`config.mk`:
```
export PLATFORM = ihp-sg13g2
export DESIGN_NAME = lcd_bus_scheduler
export DESIGN_NICKNAME = d
export VERILOG_FILES = /design/src/rtl/lcd_bus_scheduler.sv
export SDC_FILE = /design/constraint.sdc
export NUM_CORES = 1
export LEC_CHECK = 0
export BUFFER_PORTS_ARGS = -buffer_cell sg13g2_buf_2
export CAP_MARGIN = 5
export CELL_PAD_IN_SITES_DETAIL_PLACEMENT = 1
export CELL_PAD_IN_SITES_GLOBAL_PLACEMENT = 2
export CORE_MARGIN = 30
export CORE_UTILIZATION = 39
export CTS_BUF_LIST = sg13g2_buf_8 sg13g2_buf_16
export DETAILED_ROUTE_END_ITERATION = 10
export PLACE_DENSITY_LB_ADDON = 0.1
export SLEW_MARGIN = 10
export SYNTH_ARGS = -nofsm -noshare
export SYNTH_HDL_FRONTEND = slang
export SYNTH_SLANG_ARGS = --single-unit
```
`constraint.sdc`:
```
create_clock -name clk -period 3.25 [get_ports clk]
set_clock_uncertainty 0.2 [all_clocks]
set_input_delay 0.1625 -clock clk [delete_from_list [all_inputs] [get_ports clk]]
set_output_delay 0.1625 -clock clk [all_outputs]
set_load 0.01 [all_outputs]
```
`src/rtl/lcd_bus_scheduler.sv`:
```
// ---------------------------------------------------------------------------
// lcd_bus_scheduler
//
// Owns an 8-bit HD44780-style LCD bus (RS, E, DB[7:0]) and shares it between
// N_REQ byte writers. After reset it waits T_POWERUP cycles and then plays a
// fixed four-byte init sequence. After that it accepts one byte at a time,
// choosing among the requesters round-robin, and generates the bus timing for
// each byte: setup, E pulse, hold, then the execution wait.
//
// Ports
//   clk        system clock, rising edge
//   rst_n      asynchronous active-low reset
//   req_valid  [N_REQ]    requester i has a byte pending (held until accepted)
//   req_rs     [N_REQ]    RS for requester i's byte (0 = command, 1 = data)
//   req_data   [8*N_REQ]  byte for requester i in bits [8i+7:8i]
//   req_ready  [N_REQ]    one-hot accept (combinational)
//   grant_id   [3]        index of the requester last accepted
//   init_done             high once the init sequence has completed
//   busy                  high whenever the scheduler is not in IDLE
//   lcd_rs, lcd_e, lcd_db LCD bus, all registered
//
// Handshake: a byte moves on a rising clk edge where req_valid[i] and
// req_ready[i] are both high. req_ready is only ever raised in IDLE after
// init, for at most one requester, and depends on req_valid in the same
// cycle. A requester may drop req_valid before it is accepted; the byte is
// then simply never sent.
// ---------------------------------------------------------------------------
module lcd_bus_scheduler #(
    parameter int N_REQ       = 3,
    parameter int T_POWERUP   = 750000,
    parameter int T_AS        = 4,
    parameter int T_PW        = 25,
    parameter int T_H         = 4,
    parameter int T_EXEC      = 2500,
    parameter int T_EXEC_LONG = 82000
) (
    input  logic               clk,
    input  logic               rst_n,
    input  logic [N_REQ-1:0]   req_valid,
    input  logic [N_REQ-1:0]   req_rs,
    input  logic [8*N_REQ-1:0] req_data,
    output logic [N_REQ-1:0]   req_ready,
    output logic [2:0]         grant_id,
    output logic               init_done,
    output logic               busy,
    output logic               lcd_rs,
    output logic               lcd_e,
    output logic [7:0]         lcd_db
);

    localparam int CNT_MAX = (T_POWERUP > T_EXEC_LONG) ? T_POWERUP : T_EXEC_LONG;
    localparam int CW      = $clog2(CNT_MAX + 1);

    typedef enum logic [2:0] {
        S_POWERUP,
        S_LOAD,
        S_IDLE,
        S_SETUP,
        S_PULSE,
        S_HOLD,
        S_WAIT
    } state_t;

    state_t        state;
    logic [CW-1:0] cnt;
    logic [1:0]    init_idx;
    logic [2:0]    ptr;

    // Requester vectors padded to the full 8-slot width so a 3-bit index is
    // always in range regardless of N_REQ.
    logic [7:0]    valid_pad;
    logic [7:0]    rs_pad;
    logic [63:0]   data_pad;

    logic          sel_found;
    logic [2:0]    sel;
    logic [3:0]    cand;
    logic          long_wait;
    logic [CW-1:0] wait_last;

    assign valid_pad = 8'(req_valid);
    assign rs_pad    = 8'(req_rs);
    assign data_pad  = 64'(req_data);

    function automatic logic [7:0] init_rom(input logic [1:0] idx);
        case (idx)
            2'd0:    return 8'h3C;  // 8-bit bus, 2 lines
            2'd1:    return 8'h01;  // clear display
            2'd2:    return 8'h06;  // entry mode: increment
            default: return 8'h0C;  // display on, cursor off
        endcase
    endfunction

    // Round-robin search starting one past the last grant, wrapping at N_REQ.
    always_comb begin
        sel_found = 1'b0;
        sel       = 3'd0;
        cand      = 4'd0;
        req_ready = '0;
        if (state == S_IDLE && init_done) begin
            for (int k = 1; k <= N_REQ; k++) begin
                cand = {1'b0, ptr} + 4'(k);
                if (cand >= 4'(N_REQ)) begin
                    cand = cand - 4'(N_REQ);
                end
                if (!sel_found && valid_pad[cand[2:0]]) begin
                    sel_found = 1'b1;
                    sel       = cand[2:0];
                end
            end
        end
        for (int i = 0; i < N_REQ; i++) begin
            req_ready[i] = sel_found && (sel == 3'(i));
        end
    end

    // Clear and return-home (0x01..0x03 as commands) need the long wait.
    assign long_wait = !lcd_rs && (lcd_db == 8'h01 || lcd_db == 8'h02 || lcd_db == 8'h03);
    assign wait_last = long_wait ? CW'(T_EXEC_LONG - 1) : CW'(T_EXEC - 1);

    always_ff @(posedge clk or negedge rst_n) begin
        if (!rst_n) begin
            state     <= S_POWERUP;
            cnt       <= '0;
            init_idx  <= 2'd0;
            ptr       <= 3'(N_REQ - 1);
            grant_id  <= 3'd0;
            init_done <= 1'b0;
            busy      <= 1'b1;
            lcd_rs    <= 1'b0;
            lcd_e     <= 1'b0;
            lcd_db    <= 8'h00;
        end else begin
            case (state)
                S_POWERUP: begin
                    if (cnt == CW'(T_POWERUP - 1)) begin
                        state    <= S_LOAD;
                        cnt      <= '0;
                        init_idx <= 2'd0;
                    end else begin
                        cnt <= cnt + CW'(1);
                    end
                end
                S_LOAD: begin
                    lcd_rs <= 1'b0;
                    lcd_db <= init_rom(init_idx);
                    state  <= S_SETUP;
                    cnt    <= '0;
                end
                S_IDLE: begin
                    if (!init_done) begin
                        state <= S_LOAD;
                        busy  <= 1'b1;
                    end else if (sel_found) begin
                        lcd_rs   <= rs_pad[sel];
                        lcd_db   <= data_pad[{sel, 3'b000} +: 8];
                        grant_id <= sel;
                        ptr      <= sel;
                        state    <= S_SETUP;
                        busy     <= 1'b1;
                        cnt      <= '0;
                    end
                end
                S_SETUP: begin
                    if (cnt == CW'(T_AS - 1)) begin
                        lcd_e <= 1'b1;
                        state <= S_PULSE;
                        cnt   <= '0;
                    end else begin
                        cnt <= cnt + CW'(1);
                    end
                end
                S_PULSE: begin
                    if (cnt == CW'(T_PW - 1)) begin
                        lcd_e <= 1'b0;
                        state <= S_HOLD;
                        cnt   <= '0;
                    end else begin
                        cnt <= cnt + CW'(1);
                    end
                end
                S_HOLD: begin
                    if (cnt == CW'(T_H - 1)) begin
                        state <= S_WAIT;
                        cnt   <= '0;
                    end else begin
                        cnt <= cnt + CW'(1);
                    end
                end
                S_WAIT: begin
                    if (cnt == wait_last) begin
                        state <= S_IDLE;
                        busy  <= 1'b0;
                        cnt   <= '0;
                        if (!init_done) begin
                            init_idx <= init_idx + 2'd1;
                            if (init_idx == 2'd3) begin
                                init_done <= 1'b1;
                            end
                        end
                    end else begin
                        cnt <= cnt + CW'(1);
                    end
                end
                default: begin
                    state <= S_POWERUP;
                    cnt   <= '0;
                    busy  <= 1'b1;
                    lcd_e <= 1'b0;
                end
            endcase
        end
    end

endmodule

```
Word-level counts from Yosys, hierarchy flattened
Index checks and enable logic that the tools add are counted.
{"block": "word_totals", "ff_bits": 43, "output_inout_bits": 18, "input_bits": 32, "elab_cells": 143}
{"block": "op_classes", "add_sub_neg": 8, "n_shift": 1, "n_reduce_logical": 28, "n_bitwise": 2, "magnitude_cmp": 7, "n_mux": 60, "n_eq_ne": 27}
{"operator": "$mux W20", "n": 6}
{"operator": "$pmux W20 S5", "n": 1}
{"operator": "$shiftx A64 B7 Y8", "n": 1}
{"operator": "$mux W3", "n": 17}
{"operator": "$pmux W3 S7", "n": 1}
{"operator": "$add A20 B1 Y20 const B", "n": 1}
{"operator": "$eq A20 B17 Y1", "n": 1}
{"operator": "$eq A20 B2 Y1 const B", "n": 1}
{"operator": "$eq A20 B20 Y1 const B", "n": 1}
{"operator": "$eq A20 B5 Y1 const B", "n": 1}
{"operator": "$mux W1", "n": 19}
{"operator": "$pmux W6 S3", "n": 1}
{"operator": "$mux W17", "n": 1}
{"operator": "$eq A8 B2 Y1 const B", "n": 2}
{"operator": "$lt A3 B4 Y1 const B", "n": 4}
{"operator": "$mux W8", "n": 2}
{"operator": "$ne A2 B2 Y1 const B", "n": 8}
{"operator": "$pmux W8 S2", "n": 1}
{"operator": "$bmux W1 S3", "n": 4}
{"operator": "$ge A4 B2 Y1 const B", "n": 3}
{"operator": "$reduce_and A3 Y1", "n": 4}
{"operator": "$reduce_or A5 Y1", "n": 2}
{"operator": "$eq A3 B2 Y1 const B", "n": 3}
{"operator": "$eq A3 B3 Y1 const B", "n": 3}
{"operator": "other kinds (24)", "n": 45}

Logic depth before layout (Yosys ltp)
Gate-level depths: netlist of run 1.
{"block": "depth", "depth_word": 21, "depth_mapped": 7, "ltp_nobuf": 6}

Least setup slack after synthesis of run 1
OpenSTA, ideal clock, no wires.
{"block": "synth_timing", "kind": "flip-flop to flip-flop", "start": "register init_done", "end": "register cnt[14]", "path_stages_with_launch": 8, "required_ns": 2.930, "n_path_buf": 1, "slack_ns": 1.780, "arrival_ns": 1.150, "synth_period_minus_slack_ns": 1.470, "setup_time_ns": 0.120, "cell_sequence": "dfrbpq_1 -> and2_1 -> a22oi_1 -> a21o_1 -> buf_1 -> nor4_1 -> xnor2_1 -> nor2_1"}
{"block": "synth_via", "elab_chain_cells": 4, "elab_cells_between_ends": 5, "classes_between": "eq/ne: 2; mux: 1; reduce/logical: 2"}
{"item": "start, declared", "line_no": "44", "text": "output logic init_done,"}
{"item": "start signal, assigned", "line_no": "128", "text": "init_done <= 1'b0;"}
{"item": "start signal, assigned", "line_no": "198", "text": "init_done <= 1'b1;"}
{"item": "$logic_and A1 B1 Y1", "line_no": "100", "text": "if (state == S_IDLE && init_done) begin"}
{"item": "$mux W1", "line_no": "100"}
{"item": "$ne A2 B2 Y1 (no line)"}
{"item": "$reduce_and A2 Y1 (no line) *"}
{"item": "end signal, assigned", "line_no": "141", "text": "cnt <= cnt + CW'(1);"}
{"item": "end signal, assigned", "line_no": "170", "text": "cnt <= cnt + CW'(1);"}
{"item": "end signal, assigned", "line_no": "179", "text": "cnt <= cnt + CW'(1);"}
{"item": "end, declared", "line_no": "65", "text": "logic [CW-1:0] cnt;"}
Mark *: on every way between the ends. The rest lies on a longest branch, timed or not.
A chain may end at the register's enable or synchronous reset.

Final worst setup path of run 1
{"block": "layout_timing", "start": "register init_done", "end": "output port req_ready[2]"}
{"block": "layout_via", "elab_chain_cells": 4, "elab_cells_between_ends": 5, "classes_between": "eq/ne: 1; mux: 2; reduce/logical: 2"}
{"item": "$logic_and A1 B1 Y1 *", "line_no": "100"}
{"item": "$mux W3", "line_no": "100"}
{"item": "$eq A3 B2 Y1", "line_no": "113", "text": "req_ready[i] = sel_found && (sel == 3'(i));"}
{"item": "$logic_and A1 B1 Y1 *", "line_no": "113"}
{"item": "end, declared", "line_no": "42", "text": "output logic [N_REQ-1:0] req_ready,"}
Marks and branches as above.

==> out/metrics.yaml, run 1 <==
yosys:
  synth_top_cells_by_area: "dfrbpq_1, o21ai_1, nand2_1"
  yosys_warnings: 1
  syn_inst: 327
  yosysTopAreaCell: "dfrbpq_1"
  synthFlopType: "dfrbpq_1"
  synth_cell_types: 30
  synthTopCellsByCount: "dfrbpq_1, nand2_1, o21ai_1"
  synth_most_common_cell: "dfrbpq_1"
  ys_ff_latch: 40
  yosysSeqAreaShare: 0.416
  synth_fp_nets: 359
  synth_area_um2: 4710
  synth_top_area_frac: 0.416
  avgSynthCellArea_um2: 14.4
power_and_ir_drop:
  ir_drop_v: 0.00147
  total_power_w: 0.00101
  powerDensity_nw_per_um2: 187
  leakagePower_nw: 398
floorplanning:
  dieArea_um2: 28900
  die_x_um: 170
  core_area_um2: 12000
  die_y_um: 170
  io_pins: 50
  start_util: 0.393
  fp-row-count: 29
  well_tap_count: 0
worst_hold_path:
  hold_class: "in2async"
drt:
  drc: 0
  drt-metal2-wl_mm: 5.92
  wl_per_cell_um: 29.8
  metal4RoutedLength_um: 199
  wirelength_mm: 11.5
  avgViaCountPerCell: 6.43
  drt_iter0_markers: 142
  vias: 2488
  antenna_left: 0
  metal3_length_mm: 5.41
  first_pass_iters: 4
cts:
  cts.clk_slew.worst_paths_ns: 0.03
  cts_setup_buffers: 0
  cts_sinks: 40
  cts_inserted_buffers: 9
  cts_root_buf: "buf_8"
  ctsResizeCount: 0
  cts_hold_buf: 0
  clockBufferDepth: 2
  cts_tree: "built"
  clock_latency_ns: 0.17
  h-tree-depth: 3
setup_path:
  rr_worst_depth: 9
  start_kind: "flip-flop"
  critPathKind: "reg2out"
  cp_max_fo: 8
  crit_required_ns: 2.89
  arrival_ns: 1.54
  worstSetupEndpointType: "output pin"
cells_and_area:
  fillers: 883
  fin_nets: 421
  drive_above_1_share: 0.158
  area_growth_pct: 14.1
  diodes: 0
global_route:
  grt_pass1_wl_mm: 18.1
  grtUsageTotal: 0.0561
  antenna_found_initial: 0
  grt_remaining_overflow: 0
  grt_max_degree: 9
  grt_pass1_vias: 2748
status:
  status: "completed"
sta:
  hold_violations: 0
  setup_tns_ns: 0
  fin_crit_ns: 1.90
  holdWs_ns: 0.0107
  period_share: 0.585
  drv_fanout: 0
  maxSlewViolCount: 0
  rsz0062_at_grt: "no"
  max_freq_mhz: 526
  max_slew_margin: 0.882
  worst_pin_slew_ns: 0.295
  setup_viol: 0
placement:
  gp_congestion: 0.542
  portBuffers: 48
  hpwlAfterDp_mm: 9.48
run:
  drv_cap: 0
[routing by layer]
layer	part of all wire	up-vias	GRT usage
Metal4	0.017	0	0.00218
Metal3	0.47	33	0.0933
Metal2	0.51	1169	0.133
Metal1	-	1286	-
Metal5	0	-	0
[flip-flops by register name (all words and copies together) (netlist names)]
name       count
busy           1
cnt           20
grant_id       2
init_done      1
init_idx       2
lcd_db         8
lcd_e          1
lcd_rs         1
ptr            1
state          3
[cells in the final DEF, fill, tap and decap left out, drive strengths merged]
cell type / count
buf: 74
dfrbpq: 40
nand2: 34
o21ai: 29
nor2: 27
a21oi: 22
inv: 21
nor3: 14
and2: 13
nand3: 11
nand4: 11
a21o: 10
xnor2: 10
nor2b: 10
nor4: 10
nand2b: 9
mux2: 9
xor2: 8
and4: 8
or2: 6
and3: 4
a221oi: 2
a22oi: 2
or4: 2
tielo: 1
[per-stage QoR]
| step | util | cells | setup WS [ns] | instance area (µm²) |
|---|---|---|---|---|
| 2_1_floorplan | - | 327 | 1.78 | 4710 |
| 3_3_place_gp | 0.431 | 378 | 1.43 | 5170 |
| 3_5_place_dp | 0.431 | 378 | 1.38 | 5170 |
| 4_1_cts | 0.448 | 387 | 1.31 | 5380 |
| 5_1_grt | 0.448 | 387 | 1.17 | 5380 |
| 6_report | 0.448 | 387 | 1.35 | 5380 |
[worst max-delay path: stages (launching register included)]
cell and delay, ns:
dfrbpq_1 0.19, buf_1 0.17, inv_1 0.10, nor3_1 0.19
and4_1 0.23, buf_1 0.17, buf_1 0.18, buf_2 0.12
[path summary, 6_finish.rpt]
kind,to,from,slack (ns)
worst max register to register,lcd_db[3],init_done,1.38
worst max-delay path,req_ready[2],init_done,1.35
max in group asynchronous,busy,rst_n,2.11
worst min-delay path,cnt[18],rst_n,0.01
min in group clk,lcd_db[1],req_data[17],0.06
worst min register to register,lcd_e,lcd_e,0.09
[where the power goes]
group | total [W] | switching, W | internal (W)
Sequential | 0.000647 | 0 | 0.000647
Clock | 0.000330 | 0.000126 | 0.000203
Combinational | 0.0000294 | 0.0000149 | 0.0000144
Total | 0.00101 | 0.000141 | 0.000865
[cells by family (layout without fill, tap and decap cells)]
| kind of cell | Yosys count | count (layout) | synth area share |
|---|---|---|---|
| flip-flops | 40 | 40 | 0.416 |
| XOR/XNOR | 18 | 18 | 0.0554 |
| multiplexers | 9 | 9 | 0.0346 |
| other | 1 | 1 | 0.00154 |
| AO/OA/AOI/OAI | 65 | 65 | 0.136 |
| AND/OR/NAND/NOR | 159 | 159 | 0.310 |
| buffers and inverters | 35 | 95 | 0.0466 |
[area by class of cell]
cell class / instances / area [µm²] / share of cell area
Clock buffer: 9 / 212 / 0.0395
Inverter: 21 / 114 / 0.0212
Multi-Input combinational cell: 251 / 2530 / 0.470
Sequential cell: 40 / 1960 / 0.364
Tie cell: 1 / 7.26 / 0.00135
Timing Repair Buffer: 65 / 559 / 0.104
(Power assumes the default switching activity.)
==> inputs of run 2 (changes only) <==
Settings changed: CORE_UTILIZATION 39 to 32.
Clock period 3.25 ns to 1.6 ns, I/O delays scaled along.
==> out/metrics.yaml, run 2 (synthesis results as in run 1) <==
cts:
  cts.clk_slew.worst_paths_ns: 0.03
  cts_tree: "built"
  cts_inserted_buffers: 9
  cts_sinks: 40
  h-tree-depth: 3
  clockBufferDepth: 2
  clock_latency_ns: 0.18
  cts_root_buf: "buf_8"
sta:
  max_freq_mhz: 653
  worst_pin_slew_ns: 0.274
  period_share: 0.958
  setup_ws_ns: 0.0680
  holdWs_ns: 0.0100
  maxSlewViolCount: 0
  setup_tns_ns: 0
  setup_viol: 0
  rsz0062_at_grt: "yes"
  drv_fanout: 0
  fin_crit_ns: 1.53
  hold_violations: 0
  max_slew_margin: 0.891
status:
  status: "completed"
cells_and_area:
  largest_register: "cnt"
  area_growth_pct: 32.8
  final_area_um2: 6260
  layout_commonest_cell: "buf_2"
  final_cell_mix: "buf_2, buf_1, dfrbpq_1, nand2_1, o21ai_1"
  fin_nets: 491
  top_regs: "cnt x20, lcd_db x8, state x3"
  drive_above_1_share: 0.217
  largest_reg_flops: 20
  layout.cells.non_filler: 457
  diodes: 0
placement:
  gp_congestion: 0.535
  place_ws_ns: -0.134
  dpl.cell_count: 411
  portBuffers: 48
  hpwlAfterDp_mm: 10.1
  placed_cell_area_um2: 5460
worst_hold_path:
  hold_class: "in2reg"
floorplanning:
  fp-row-count: 32
  die_y_um: 181
  io_pins: 50
  die_x_um: 181
  start_util: 0.322
  well_tap_count: 0
  core_area_um2: 14600
  dieArea_um2: 32900
power_and_ir_drop:
  p_comb_frac: 0.045
  pwr-share-seq: 0.627
  net-switching-power_w: 0.000310
  clkPwrFrac: 0.328
  leakagePower_nw: 517
  powerDensity_nw_per_um2: 335
  ir_drop_v: 0.00527
  sw_frac_of_total: 0.148
  p_int_w: 0.00179
drt:
  antenna_left: 0
  drt_iter0_markers: 103
  first_pass_iters: 4
  wirelength_mm: 12.8
  wl_per_cell_um: 28.1
  vias: 2712
  drc: 0
  avgViaCountPerCell: 5.93
setup_path:
  crit_required_ns: 1.46
  arrival_ns: 1.39
  cp_common_cell: "nand4_1"
  cpMaxStageDelayCell: "or4_1"
  path_cells: "or4_1 -> nor3_2 -> buf_2 -> nand4_1 -> buf_4 -> nand2_2 -> buf_1 -> nand4_1 -> nand3_1"
  cp_max_fo: 5
  max_stage_delay_ns: 0.25
  critPathKind: "reg2reg"
  worstSetupEndpointType: "flip-flop"
  start_kind: "flip-flop"
global_route:
  grt_pass1_wl_mm: 19.9
  grtUsageTotal: 0.0531
  grt_max_degree: 9
  antenna_found_initial: 0
  grt_remaining_overflow: 0
  grt_pass1_vias: 2941
run:
  drv_cap: 0
-- run 2: per-layer routing --
layer / routed length, µm / share of wire / vias to the layer above / track usage
Metal5: 12 / 0.00094 / - / 0
Metal4: 90 / 0.0070 / 6 / 0
Metal3: 6060 / 0.47 / 23 / 0.0878
Metal2: 6670 / 0.52 / 1256 / 0.129
Metal1: - / - / 1427 / -
-- run 2: final cells by class --
type	count	area, µm²
Fill cell	1053	8370
Sequential cell	40	1970
Timing Repair Buffer	135	1340
Clock buffer	9	212
Multi-Input combinational cell	251	2620
Tie cell	1	7.26
Inverter	21	114
-- run 2: final timing paths --
path	to	cells after the start	slack (ns)	start
max in group asynchronous	lcd_e	4	0.45	rst_n
max reg2reg	init_idx[1]	9	0.07	cnt[18]
min reg2reg	lcd_e	2	0.08	lcd_e
min	lcd_db[0]	4	0.01	req_data[0]
max	init_idx[1]	9	0.07	cnt[18]
min in group asynchronous	cnt[18]	2	0.29	rst_n
-- run 2: power by group through the flow --
| stage | logic [W] | clock network, W | registers (W) |
|---|---|---|---|
| 6_report | 0.0000946 | 0.000687 | 0.00131 |
| 5_1_grt | 0.000102 | 0.000747 | 0.00131 |
| 4_1_cts | 0.0000933 | 0.000706 | 0.00131 |
| 3_5_place_dp | 0.0000608 | 0 | 0.00133 |
| 3_3_place_gp | 0.0000604 | 0 | 0.00133 |
| 2_1_floorplan | 0.0000147 | 0 | 0.00133 |
-- run 2: what timing repair did --
| item | 4_1_cts | 5_1_grt |
|---|---|---|
| hold endpoints to repair | 13 | 0 |
| hold buffers | 22 | 0 |
| setup buffers | 3 | 12 |
| gates resized for setup | 6 | 17 |
| setup endpoints to repair | 16 | 30 |
| pin swaps | 5 | 12 |
-- run 2: critical path: cells and delay by family, from the launching register on --
family | cells | cell delay, ns
buffers and inverters | 3 | 0.33
flip-flops | 1 | 0.19
AND/OR/NAND/NOR | 6 | 0.70
-- run 2: through the flow --
stage,utilization,total power [W]
global placement,0.373,0.00139
detailed placement,0.373,0.00139
floorplan,-,0.00134
global route,0.428,0.00216
CTS,0.416,0.00211
finish,0.428,0.00210
==> inputs of run 3 (changes only) <==
Settings changed: CORE_UTILIZATION 32 to 25.
==> out/metrics.yaml, run 3 (synthesis results as in run 1) <==
sta:
  period_share: 0.994
  maxSlewViolCount: 0
  max_freq_mhz: 629
  hold_violations: 0
  setup_viol: 0
  max_slew_margin: 0.878
  holdWs_ns: 0.0204
  drv_fanout: 0
  worst_pin_slew_ns: 0.306
  fin_crit_ns: 1.59
  rsz0062_at_grt: "yes"
floorplanning:
  dieArea_um2: 38900
  well_tap_count: 0
  io_pins: 50
  die_x_um: 197
  fp-row-count: 36
  start_util: 0.253
  die_y_um: 197
  core_area_um2: 18600
cells_and_area:
  layout.cells.non_filler: 461
  top_regs: "cnt x20, lcd_db x8, state x3"
  diodes: 0
  final_cell_mix: "buf_2, buf_1, dfrbpq_1, nand2_1, o21ai_1"
  area_growth_pct: 33.1
  largest_reg_flops: 20
  layout_commonest_cell: "buf_2"
  fin_nets: 495
  largest_register: "cnt"
  drive_above_1_share: 0.215
status:
  status: "completed"
cts:
  cts_tree: "built"
  clockBufferDepth: 2
  cts_root_buf: "buf_8"
  cts_sinks: 40
  cts_inserted_buffers: 9
  clock_latency_ns: 0.17
  cts.clk_slew.worst_paths_ns: 0.03
  h-tree-depth: 3
placement:
  hpwlAfterDp_mm: 11.4
  portBuffers: 48
  gp_congestion: 0.504
  dpl.cell_count: 421
setup_path:
  worstSetupEndpointType: "flip-flop"
  arrival_ns: 1.45
  reg2reg_slack_ns: 0.009
  start_kind: "flip-flop"
  cp_max_fo: 6
  critPathKind: "reg2reg"
  rr_endpoint: "cnt[16]"
  crit_required_ns: 1.45
  rr_worst_depth: 8
  r2r-start: "cnt[9]"
drt:
  drc: 0
  wirelength_mm: 14.1
  metal3_length_mm: 5.80
  metal4RoutedLength_um: 211
  antenna_left: 0
  avgViaCountPerCell: 5.87
  vias: 2704
  first_pass_iters: 4
  drt_iter0_markers: 97
  drt-metal2-wl_mm: 8.08
  wl_per_cell_um: 30.6
global_route:
  antenna_found_initial: 0
  grt_pass1_vias: 2996
  grt_pass1_wl_mm: 21.1
  grt_max_degree: 9
  grt_remaining_overflow: 0
  grtUsageTotal: 0.0488
worst_hold_path:
  hold_class: "in2reg"
  hold_start: "req_data[6]"
  hold_path_end: "lcd_db[6]"
  whs_path_depth: 4
power_and_ir_drop:
  leakagePower_nw: 763
  powerDensity_nw_per_um2: 335
  ir_drop_v: 0.00304
run:
  drv_cap: 0
==> run 3: cell types whose count changed in the layout (fill, tap and decap cells not counted), sizes merged <==
cell         previous run  this run
dlygate4sd3            22        19
buf                   122       129
==> run 3: metal layers <==
metal / vias to the layer above / part of all wire / track usage
Metal1: 1431 / - / -
Metal2: 1255 / 0.57 / 0.125
Metal3: 18 / 0.41 / 0.0741
Metal4: 0 / 0.015 / 0.00170
Metal5: - / 0 / 0
==> run 3: where the power goes <==
group	total [W]	switching (W)	internal (W)
combinational	0.0000908	0.0000357	0.0000551
clock	0.000695	0.000281	0.000413
sequential	0.00131	0	0.00131
total	0.00210	0.000317	0.00178
==> run 3: stage by stage <==
stage	total power, W	setup WS, ns	TNS [ns]	area [µm²]	utilization
2_1_floorplan	0.00134	0.130	0	4710	-
3_3_place_gp	0.00139	-0.136	-1.34	5530	0.297
3_5_place_dp	0.00139	-0.127	-1.14	5530	0.297
4_1_cts	0.00213	0.00892	0	6090	0.327
5_1_grt	0.00217	-0.0812	-0.439	6270	0.337
6_report	0.00210	0.00923	0	6270	0.337
==> run 3: final cells by class <==
class | instances | area, µm²
fill | 1369 | 12300
clock buffer | 9 | 212
timing repair buffer | 139 | 1330
multi-input combinational | 251 | 2650
sequential | 40 | 1970
tie | 1 | 7.26
inverter | 21 | 114
==> run 3: how the worst max path moves through the flow <==
stage / start / to / slack (ns) / cells after the start
global placement: cnt[18] / cnt[16] / -0.14 / 7
global route: cnt[9] / cnt[16] / -0.08 / 8
CTS: cnt[9] / state[0] / 0.009 / 7
finish: cnt[9] / cnt[16] / 0.009 / 8
detailed placement: cnt[18] / cnt[7] / -0.13 / 7
floorplan: init_done / cnt[14] / 0.13 / 7
==> run 3: what timing repair did <==
action                                 CTS  global route
endpoints found under the hold margin   12             0
setup endpoints to repair               15            34
gates resized for setup                  4            24
setup buffers                            1            11
pin swaps                                2            24
hold buffers                            19             0
==> run 3: worst max-delay path: stages (launching register included) <==
cell,delay [ns]
dfrbpq_2,0.18
or4_1,0.26
nor3_2,0.12
buf_2,0.10
nand4_1,0.09
buf_2,0.11
nand2_2,0.08
and4_2,0.27
nor2_2,0.05
